File: src/rtl/multimode_oscillator.sv
// multimode_oscillator: prescaled WIDTH-bit pattern walker (toggle/binary/gray/ring) with tick and wrap pulses
module multimode_oscillator #(
    parameter int WIDTH = 4,
    parameter int SEL_W = 2,
    parameter int DIV_W = 8,
    parameter logic [WIDTH-1:0] RESET_STATE = '0
) (
    input  logic             clk,
    input  logic             rst,
    input  logic             en,
    input  logic             load,
    input  logic [WIDTH-1:0] load_val,
    input  logic [SEL_W-1:0] sel,
    input  logic [1:0]       mode,
    input  logic [DIV_W-1:0] div,
    output logic [WIDTH-1:0] state,
    output logic             tick,
    output logic             wrap
);
    logic [WIDTH-1:0] state_q, state_d, anchor_q, anchor_d;
    logic [DIV_W-1:0] pcnt_q, pcnt_d;
    logic [SEL_W-1:0] sel_q, sel_d;
    logic [1:0]       mode_q, mode_d;
    logic             tick_q, tick_d, wrap_q, wrap_d;
    logic [WIDTH-1:0] bin, bin_inc, nxt;
    logic             adv, chg;
    always_comb begin
        for (int i = 0; i < WIDTH; i++) bin[i] = ^(state_q >> i);
        bin_inc = bin + 1'b1;
        // a shift of sel >= WIDTH clears the mask, so TOGGLE then holds state
        nxt = mode == 2'd0 ? state_q ^ ({{(WIDTH-1){1'b0}}, 1'b1} << sel) :
              mode == 2'd1 ? state_q + 1'b1 :
              mode == 2'd2 ? bin_inc ^ (bin_inc >> 1) :
                             {state_q[WIDTH-2:0], state_q[WIDTH-1]};
        adv      = en && pcnt_q == div;
        chg      = mode != mode_q || sel != sel_q;
        anchor_d = load ? load_val : chg ? state_q : anchor_q;
        state_d  = load ? load_val : adv ? nxt : state_q;
        pcnt_d   = load || adv ? '0 : en ? pcnt_q + 1'b1 : pcnt_q;
        tick_d   = !load && adv;
        wrap_d   = !load && adv && nxt == anchor_d;
        mode_d   = mode;
        sel_d    = sel;
    end
    always_ff @(posedge clk or negedge rst) begin
        if (!rst) begin
            state_q  <= RESET_STATE;
            anchor_q <= RESET_STATE;
            pcnt_q   <= '0;
            tick_q   <= 1'b0;
            wrap_q   <= 1'b0;
            mode_q   <= '0;
            sel_q    <= '0;
        end else begin
            state_q  <= state_d;
            anchor_q <= anchor_d;
            pcnt_q   <= pcnt_d;
            tick_q   <= tick_d;
            wrap_q   <= wrap_d;
            mode_q   <= mode_d;
            sel_q    <= sel_d;
        end
    end
    assign state = state_q;
    assign tick  = tick_q;
    assign wrap  = wrap_q;
endmodule

File: config.mk
export PLATFORM = asap7
export DESIGN_NAME = multimode_oscillator
export DESIGN_NICKNAME = d
export VERILOG_FILES = /design/src/rtl/multimode_oscillator.sv
export SDC_FILE = /design/constraint.sdc
export NUM_CORES = 1
export LEC_CHECK = 0
export BUFFER_PORTS_ARGS = -buffer_cell BUFx2_ASAP7_75t_R
export CAP_MARGIN = 5
export CORE_MARGIN = 1
export CORE_UTILIZATION = 58
export CORNER = WC
export CTS_CLUSTER_DIAMETER = 8
export DETAILED_ROUTE_END_ITERATION = 8
export GPL_TIMING_DRIVEN = 0
export HOLD_SLACK_MARGIN = 5.0
export PLACE_DENSITY = 0.82
export REMOVE_ABC_BUFFERS = 1
export SLEW_MARGIN = 20
export SYNTH_ARGS = -nofsm -noshare
export SYNTH_HDL_FRONTEND = slang
export SYNTH_SLANG_ARGS = --single-unit
File: constraint.sdc
# times in ps, capacitances in fF
create_clock -name clk -period 500 [get_ports clk]
set_clock_uncertainty 5 [all_clocks]
set_input_delay 50 -clock clk [delete_from_list [all_inputs] [get_ports clk]]
set_output_delay 50 -clock clk [all_outputs]
set_load 1 [all_outputs]
* Word-level counts from Yosys, hierarchy flattened
Cells that the tools add are included.
** Cells by class
- Add/subtract/negate cells :: 3
- Eq/ne operators :: 6
- Shift operators :: 1
- Muxes and demuxes :: 9
- Bitwise logic cells :: 2
- Reductions and logical operators :: 13
** Operator list (count)
- $mux W4 :: 7
- $mux W8 :: 2
- $reduce_xor A4 Y1 :: 4
- $add A4 B1 Y4 const B :: 2
- $add A8 B1 Y8 const B :: 1
- $eq A8 B8 Y1 :: 1
- $eq A4 B4 Y1 :: 1
- $ne A2 B2 Y1 :: 2
- $reduce_bool A2 Y1 :: 2
- $shl A1 B2 Y4 const A :: 1
- $xor A4 B3 Y4 :: 1
- $xor A4 B4 Y4 :: 1
- $logic_and A1 B1 Y1 :: 3
- $eq A2 B1 Y1 const B :: 1
- $eq A2 B2 Y1 const B :: 1
- $logic_not A2 Y1 :: 1
- $logic_or A1 B1 Y1 :: 2
- $logic_not A1 Y1 :: 1
** Storage, ports and cells
- Register bits after elaboration :: 22
- Input port bits :: 20
- Logic and storage cells :: 41

* Longest topological paths before layout
Gate-level depths: netlist of the first run.
- Word-level depth :: 8
- Depth in mapped cells :: 8
- Depth with buffers taken out :: 6

* Worst setup path before layout of the first run
OpenSTA, ideal clock, no wires.
- Kind :: flip-flop to flip-flop
- Start :: reg mode_q[1]
- End :: reg wrap_q, in the netlist wrap
- Setup time :: 36.0 ps
- Data arrival time :: 406.4 ps
- Required time :: 459.0 ps
- Path slack :: 52.7 ps
- Stages on the path, launching flop included :: 8
- Period minus slack after synthesis :: 447.3 ps
- Cell sequence :: DFFASRHQNx1 XOR2x1 AND4x1 OR3x1 OA211x2 BUFx3 XOR2x2 AND4x2
** On the way
- Longest elaborated chain between the ends :: 6
** Ends and longest elaborated chain
- start, declared :: RTL line 23 : logic [1:0] mode_q, mode_d;
- start signal, assigned :: RTL line 60 : mode_q <= mode_d;
- $ne A2 B2 Y1 :: RTL line 36 : chg = mode != mode_q || sel != sel_q;
- $logic_or A1 B1 Y1 :: RTL line 36
- $mux W4 (2 in series) :: RTL line 37 : anchor_d = load ? load_val : chg ? state_q : anchor_q;
- net anchor_d[2] :: RTL line 20 : logic [WIDTH-1:0] state_q, state_d, anchor_q, anchor_d;
- $eq A4 B4 Y1 :: RTL line 41 : wrap_d = !load && adv && nxt == anchor_d;
- $logic_and A1 B1 Y1 :: RTL line 41
- net wrap_d :: RTL line 24 : logic tick_q, tick_d, wrap_q, wrap_d;
- end signal, assigned :: RTL line 59 : wrap_q <= wrap_d;
- end, declared :: RTL line 24
The timed path passes the listed nets, and every way through them passes these cells.
A chain may end at the register's enable or synchronous reset.

* Worst setup path in the final report of the first run
- Start :: reg state_q[0], in the netlist state[0]
- End :: reg wrap_q, in the netlist wrap
** On the way
- Longest elaborated chain between the ends :: 8
- Elaborated cells between the ends (all ways) :: 12
** Ends and longest elaborated chain
- start, declared :: RTL line 20
- start signal, assigned :: RTL line 55 : state_q <= state_d;
- $reduce_xor A4 Y1 :: RTL line 28 : for (int i = 0; i < WIDTH; i++) bin[i] = ^(state_q >> i);
- $add A4 B1 Y4 :: RTL line 29 : bin_inc = bin + 1'b1;
- $xor A4 B3 Y4 :: RTL line 33 : mode == 2'd2 ? bin_inc ^ (bin_inc >> 1) :
- $mux W4 :: RTL line 33
- $mux W4 :: RTL line 32 : mode == 2'd1 ? state_q + 1'b1 :
- $mux W4 :: RTL line 31 : nxt = mode == 2'd0 ? state_q ^ ({{(WIDTH-1){1'b0}}, 1'b1} << sel) :
- $eq A4 B4 Y1 * :: RTL line 41
- $logic_and A1 B1 Y1 * :: RTL line 41
- net wrap_d :: RTL line 24
The timed path passes the listed nets; every way through them passes the cells marked *.

==> results.sh, run 1 <==
export IMPL_critPathKind="register to register"
export IMPL_die_y_um=8.44
export IMPL_cp_end_kind="register"
export IMPL_die_area_sq_um=71.2
export IMPL_layout_drive_gt1_share_pct=40.5
export IMPL_io_pins=26
export IMPL_intPower_mw=0.0573
export IMPL_yosysTopAreaCell="DFFASRHQNx1"
export IMPL_coreArea_sq_um=39.6
export IMPL_synth_top_area_share_pct=34.7
export IMPL_wl_per_cell_um=1.58
export IMPL_grt_pass1_wl_um=691
export IMPL_hp_class="input port to async pin"
export IMPL_drtAntennaViolNets=0
export IMPL_place_gp_congestion=0.501
export IMPL_vias_per_cell=6.27
export IMPL_switchingPower_mw=0.0290
export IMPL_drtIter0Drc=18
export IMPL_final_min_clock_period_ps=489
export IMPL_synth_seq_cells=22
export IMPL_total_power_mw=0.0866
export IMPL_clock_fmax_mhz=2040
export IMPL_synth_cells=170
export IMPL_syn2layout_area_growth_pct=17.4
export IMPL_yosysWarnings=1
export IMPL_grt_max_degree=23
export IMPL_cts_tree="done"
export IMPL_dr_pass1_iters=2
export IMPL_period_share_pct=97.9
export IMPL_synth_cell_type_count=38
export IMPL_final_hold_viol_count=0
export IMPL_path_max_fanout=10
export IMPL_fin_util_pct=71.3
export IMPL_status="completed"
export IMPL_io_buffers=25
export IMPL_comb_power_share_pct=35.2
export IMPL_cts_made_buffers=3
export IMPL_wl_um=419
export IMPL_fp_row_count=23
export IMPL_clk_pin_slew_ps=58
export IMPL_rsz0062_at_grt="false"
export IMPL_swShare_pct=33.5
export IMPL_worstMarginPinSlew_ps=150
export IMPL_final_nets=241
export IMPL_grt_use_total_pct=7.71
export IMPL_pwr_share_clk_pct=25.6
export IMPL_rrSetupSlack_ps=11
export IMPL_die_x_um=8.44
export IMPL_startpoint_type="register"
export IMPL_post_cts_setup_buffers=0
export IMPL_grt_pass1_vias=1639
export IMPL_dp_hpwl_um=335
export IMPL_gr_total_overflow=0
export IMPL_leakagePower_nw=259
export IMPL_clock_path_buffers=2
export IMPL_initial_core_util_pct=60.7
export IMPL_cts_root_buffer="BUFx2"
export IMPL_arrival_ps=530
export IMPL_netlist_top_cells_area="DFFASRHQNx1, XOR2x2, XNOR2x2"
export IMPL_drc=0
export IMPL_ys_seq_area_share_pct=34.7
export IMPL_num_vias=1667
export IMPL_synthesis_area_sq_um=24.0
export IMPL_cap_violations=0
export IMPL_slew_headroom_pct=53.2
export IMPL_p_seq_share_pct=39.1
export IMPL_cts_max_level=1
export IMPL_ir_drop_v=0.00125
export IMPL_clock_sinks=22
export IMPL_synth_area_per_cell_sq_um=0.141
export IMPL_pwr_density_cell_nw_per_um2=3070
export IMPL_cp_required_ps=540
export IMPL_maxSlewViolCount=0
export IMPL_clk_latency_ps=71
export IMPL_antenna_cells=0
export IMPL_finalSetupViolCount=0
[registers in the layout (all words and copies together) (netlist names)]
| name | cells |
|---|---|
| wrap | 1 |
| tick | 1 |
| sel_q | 2 |
| anchor_q | 4 |
| mode_q | 2 |
| state | 4 |
| pcnt_q | 8 |
[worst paths after layout]
check,endpoint,start,cells past startpoint
max,wrap,state[0],6
max in group asynchronous,pcnt_q[5],rst,2
max reg2reg,wrap,state[0],6
min in group clk,pcnt_q[0],en,3
min reg2reg,anchor_q[1],anchor_q[1],2
min,pcnt_q[0],rst,2
[metal layers]
| layer | wire, um | track usage [%] | vias to the layer above |
|---|---|---|---|
| M7 | 0 | 0 | - |
| M3 | 219 | 17.0 | 103 |
| M5 | 17 | 2.27 | 0 |
| M4 | 39 | 2.22 | 18 |
| M2 | 142 | 15.9 | 902 |
| M6 | 0 | 0 | 0 |
| M1 | - | - | 644 |
[Yosys cell counts, drive strengths merged]
cell       number
OA21            6
XOR2           14
AO22            1
AOI21           3
OA222           1
OAI21           6
XNOR2           9
NAND2           7
AND3            8
NOR2           10
OA211           6
DFFASRHQN      22
AOI22           1
AOI211          1
OR4             3
INV            18
AND2            7
NAND3           2
OA22            1
AO21            9
AND4            2
OR3            11
OR5             3
OR2             5
AO221           1
NOR3            1
AND5            1
BUF            10
TIEHI           1
[critical path, stage by stage (launching register included)]
cell,delay [ps]
DFFASRHQNx1,159
OR3x1,61
OR4x1,59
OA211x2,64
AOI211x1,27
OA21x2,37
AND4x2,50
[power groups by stage]
| stage | registers, mW | logic (mW) | clock network [mW] |
|---|---|---|---|
| after floorplan | 0.0342 | 0.0223 | 0 |
| after global placement | 0.0346 | 0.0288 | 0 |
| after detailed placement | 0.0347 | 0.0294 | 0 |
| after CTS | 0.0338 | 0.0304 | 0.0226 |
| after global routing | 0.0340 | 0.0319 | 0.0236 |
| final | 0.0339 | 0.0305 | 0.0222 |
[cell type report]
| class | instances | area [sq um] |
|---|---|---|
| flip-flops and latches | 22 | 8.34 |
| clock buffers | 4 | 0.394 |
| well taps | 46 | 1.34 |
| fillers | 216 | 11.4 |
| inverters | 18 | 0.802 |
| tie cells | 22 | 0.962 |
| multi-input cells | 119 | 13.8 |
| repair buffers | 35 | 2.55 |
[placed cells by master, fill, tap and decap left out, types with 2 or more instances in the layout]
cell          n
NAND2x1       7
OA211x2       6
NOR2x1       10
BUFx2        38
XNOR2x2       7
AOI21x1       3
OR4x1         3
OR2x2         4
AND3x1        7
AND2x2        7
OR5x1         2
DFFASRHQNx1  22
NAND3x2       2
INVx1        17
OA21x2        6
XNOR2x1       2
OR3x1        11
AO21x1        9
OAI21x1       6
TIEHIx1      22
XOR2x1        3
XOR2x2       11
[cell families (layout without fill, tap and decap cells)]
kind of cell    count (synthesis)  after routing  share of synthesized area, %
compound gates                 36             36                          16.9
xor+xnor                       23             23                          15.7
buf+inv                        28             57                          7.65
flops                          22             22                          34.7
other cells                     1             22                         0.182
simple gates                   60             60                          24.9
[per-stage QoR]
step           hold slack (ps)  instance area, sq um  setup TNS, ps  instances  setup slack (ps)
4_1_cts                   5.51                  28.1              0        265              16.3
6_report                  6.56                  28.2              0        266              10.7
3_3_place_gp              64.3                  27.1              0        252              1.19
2_1_floorplan             16.8                  23.9              0        181              28.1
3_5_place_dp              65.7                  27.1          -5.57        252             -5.57
5_1_grt                   6.66                  28.2              0        266              3.65
[what timing repair did]
action | CTS | global route
endpoints found under the hold margin | 28 | 1
gates resized for setup | 1 | 0
hold buffers | 9 | 1
setup endpoints to repair | 1 | 0
Note: power is estimated with default switching activity, not from simulation.
==> run 2: changes to the inputs <==
--- a/config.mk
+++ b/config.mk
@@ -5,6 +5,7 @@
 export SDC_FILE = /design/constraint.sdc
 export NUM_CORES = 1
 export LEC_CHECK = 0
+export ABC_AREA = 1
 export BUFFER_PORTS_ARGS = -buffer_cell BUFx2_ASAP7_75t_R
 export CAP_MARGIN = 5
 export CORE_MARGIN = 1
@@ -14,7 +15,7 @@
 export DETAILED_ROUTE_END_ITERATION = 8
 export GPL_TIMING_DRIVEN = 0
 export HOLD_SLACK_MARGIN = 5.0
-export PLACE_DENSITY = 0.82
+export PLACE_DENSITY = 0.81
 export REMOVE_ABC_BUFFERS = 1
 export SLEW_MARGIN = 20
 export SYNTH_ARGS = -nofsm -noshare
==> run 2 against run 1 <==
Effect of this change: total power up 21%; sequential share of layout area is 2.6 points lower; clock-buffer cell count unchanged; global-route usage down 0.28 points; combinational power up 44%; clock power about the same; worst setup slack gained 52 ps; wire length up 3.6%; sequential power is 13% higher; final cell count rose by 13%; die area is 6.3% higher; highest routed layer unchanged.
==> results.sh, run 2 <==
export IMPL_regMostFlops="pcnt_q"
export IMPL_leakagePower_nw=264
export IMPL_yosysTopAreaCell="DFFASRHQNx1"
export IMPL_worstMarginPinSlew_ps=145
export IMPL_rr_worst_depth=6
export IMPL_num_vias=1819
export IMPL_max_stage_delay_ps=130
export IMPL_wl_um=434
export IMPL_rsz0062_at_grt="false"
export IMPL_fin_tns_setup_ps=0
export IMPL_die_x_um=8.70
export IMPL_antenna_cells=0
export IMPL_final_cell_mix="BUFx2, INVx1, DFFASRHQNx1, TIEHIx1"
export IMPL_final_hold_viol_count=0
export IMPL_r2r_end="pcnt_q[0]"
export IMPL_r2r_start="pcnt_q[1]"
export IMPL_largest_reg_flops=8
export IMPL_grt_max_degree=23
export IMPL_syn2layout_area_growth_pct=18.7
export IMPL_async_flop_share_pct=100
export IMPL_ys_flop_type="DFFASRHQNx1"
export IMPL_ir_drop_v=0.00104
export IMPL_grt_use_total_pct=7.43
export IMPL_crit_chain="XOR2x2 -> NAND3x1 -> NOR2x1 -> AOI21x1 -> AND2x2 -> OA21x2"
export IMPL_wl_m3_um=209
export IMPL_grt_m3_usage_pct=13.8
export IMPL_maxSlewViolCount=0
export IMPL_cap_violations=0
export IMPL_place_gp_congestion=0.496
export IMPL_grt_pass1_vias=1692
export IMPL_placedInstanceArea_sq_um=29.8
export IMPL_worst_path_max_delay_cell="DFFASRHQNx1"
export IMPL_hp_class="input port to async pin"
export IMPL_cts_tree="done"
export IMPL_pwr_density_cell_nw_per_um2=3380
export IMPL_wl_per_cell_um=1.45
export IMPL_post_cts_setup_buffers=0
export IMPL_coreArea_sq_um=43.0
export IMPL_netlist_top_cells_area="DFFASRHQNx1, XOR2x2, OAI21x1"
export IMPL_cts_made_buffers=3
export IMPL_clock_fmax_mhz=2280
export IMPL_grt_pass1_wl_um=727
export IMPL_die_y_um=8.70
export IMPL_final_common_cell="BUFx2"
export IMPL_dp_hpwl_um=348
export IMPL_drtIter0Drc=30
export IMPL_cts_max_level=1
export IMPL_synthesis_area_sq_um=26.0
export IMPL_arrival_ps=485
export IMPL_use_m4_pct=1.62
export IMPL_dr_pass1_iters=4
export IMPL_layout_drive_gt1_share_pct=30.6
export IMPL_grt_busiest_layer="M2"
export IMPL_final_min_clock_period_ps=438
export IMPL_synth_area_per_cell_sq_um=0.132
export IMPL_fin_util_pct=71.8
export IMPL_final_cell_area_sq_um=30.9
export IMPL_drtAntennaViolNets=0
export IMPL_ys_seq_area_share_pct=32.0
export IMPL_clock_path_buffers=2
export IMPL_rrSetupSlack_ps=62
export IMPL_synthTopCellsByCount="INVx1, DFFASRHQNx1, AND3x1, OAI21x1"
export IMPL_initial_core_util_pct=60.5
export IMPL_cts_root_buffer="BUFx2"
export IMPL_wirelength_m2_um=162
export IMPL_synth_seq_cells=22
export IMPL_finalSetupViolCount=0
export IMPL_cp_end_kind="register"
export IMPL_total_power_mw=0.104
export IMPL_yosysWarnings=1
export IMPL_io_pins=26
export IMPL_critPathKind="register to register"
export IMPL_slew_headroom_pct=54.8
export IMPL_status="completed"
export IMPL_startpoint_type="register"
export IMPL_synth_cells=197
export IMPL_clk_pin_slew_ps=58
export IMPL_cp_required_ps=547
export IMPL_gr_total_overflow=0
export IMPL_synth_cell_type_count=22
export IMPL_synth_most_common_cell="INVx1"
export IMPL_clk_latency_ps=71
export IMPL_clock_sinks=22
export IMPL_drc=0
export IMPL_wl_m4_um=41
export IMPL_fp_row_count=24
export IMPL_fillers=257
export IMPL_final_nets=273
export IMPL_die_area_sq_um=75.7
export IMPL_path_max_fanout=12
export IMPL_vias_per_cell=6.06
export IMPL_synth_top_area_share_pct=32.0
export IMPL_period_share_pct=87.5
export IMPL_io_buffers=25
export IMPL_gr_usage_m2_pct=18.0
[run 2: changes by cell type in the layout (fill, tap and decap cells not counted), sizes merged, moves of 8 or more]
cell   change
AOI21     +11
OR3       -11
NAND3      +8
NAND2     +10
INV       +16
OAI21      +9
[run 2: cell type report]
type	instances	area [sq um]	share of cell area [%]
Multi-Input combinational cell	136	15.8	51.0
Sequential cell	22	8.34	27.0
Timing Repair Buffer	34	2.48	8.02
Inverter	34	1.56	5.05
Tap cell	48	1.40	4.53
Tie cell	22	0.962	3.11
Clock buffer	4	0.394	1.27
[run 2: power breakdown]
| part | switching, mW | internal, mW | leakage [nW] |
|---|---|---|---|
| sequential | 0.00495 | 0.0334 | 47.8 |
| clock | 0.0122 | 0.0101 | 6.13 |
| combinational | 0.0238 | 0.0198 | 210 |
[run 2: cell families (layout without fill, tap and decap cells)]
kind of cell           count (synthesis)  in the layout  share of synthesized area, %
XOR/XNOR                              19             19                          11.9
other                                  1             22                         0.168
buffers and inverters                 38             72                          7.23
AO/OA/AOI/OAI                         50             50                          21.2
flip-flops                            22             22                          32.0
AND/OR/NAND/NOR                       67             67                          27.5
[run 2: worst max-delay path: cells and delay by family (launching register included)]
| family | cells | cell delay [ps] |
|---|---|---|
| flip-flops | 1 | 130 |
| AO/OA/AOI/OAI | 2 | 108 |
| AND/OR/NAND/NOR | 3 | 116 |
| XOR/XNOR | 1 | 59 |
[run 2: layer usage]
layer  share of wire, %  up-vias
M1                    -      717
M2                   37      978
M3                   48      101
M4                  9.4       23
M5                  4.8        0
M6                    0        0
M7                    0        -
[run 2: timing repair]
action	in CTS	in global routing
endpoints found under the hold margin	26	3
resized for setup	0	0
hold buffers	6	3
[run 2: worst max-delay path by stage]
stage	start	to	slack, ps	cells after the start
3_5_place_dp	pcnt_q[1]	pcnt_q[0]	70	6
2_1_floorplan	state[3]	wrap	103	8
3_3_place_gp	pcnt_q[1]	pcnt_q[0]	70	6
5_1_grt	pcnt_q[1]	pcnt_q[0]	47	6
6_report	pcnt_q[1]	pcnt_q[0]	62	6
4_1_cts	pcnt_q[1]	pcnt_q[0]	65	6
[run 2: through the flow]
stage	std cells	setup slack [ps]	hold WS (ps)
floorplan	214	103	16.8
global placement	287	69.9	66.0
detailed placement	287	70.3	66.1
CTS	297	64.9	5.39
global route	300	47.0	9.10
finish	300	62.3	6.92
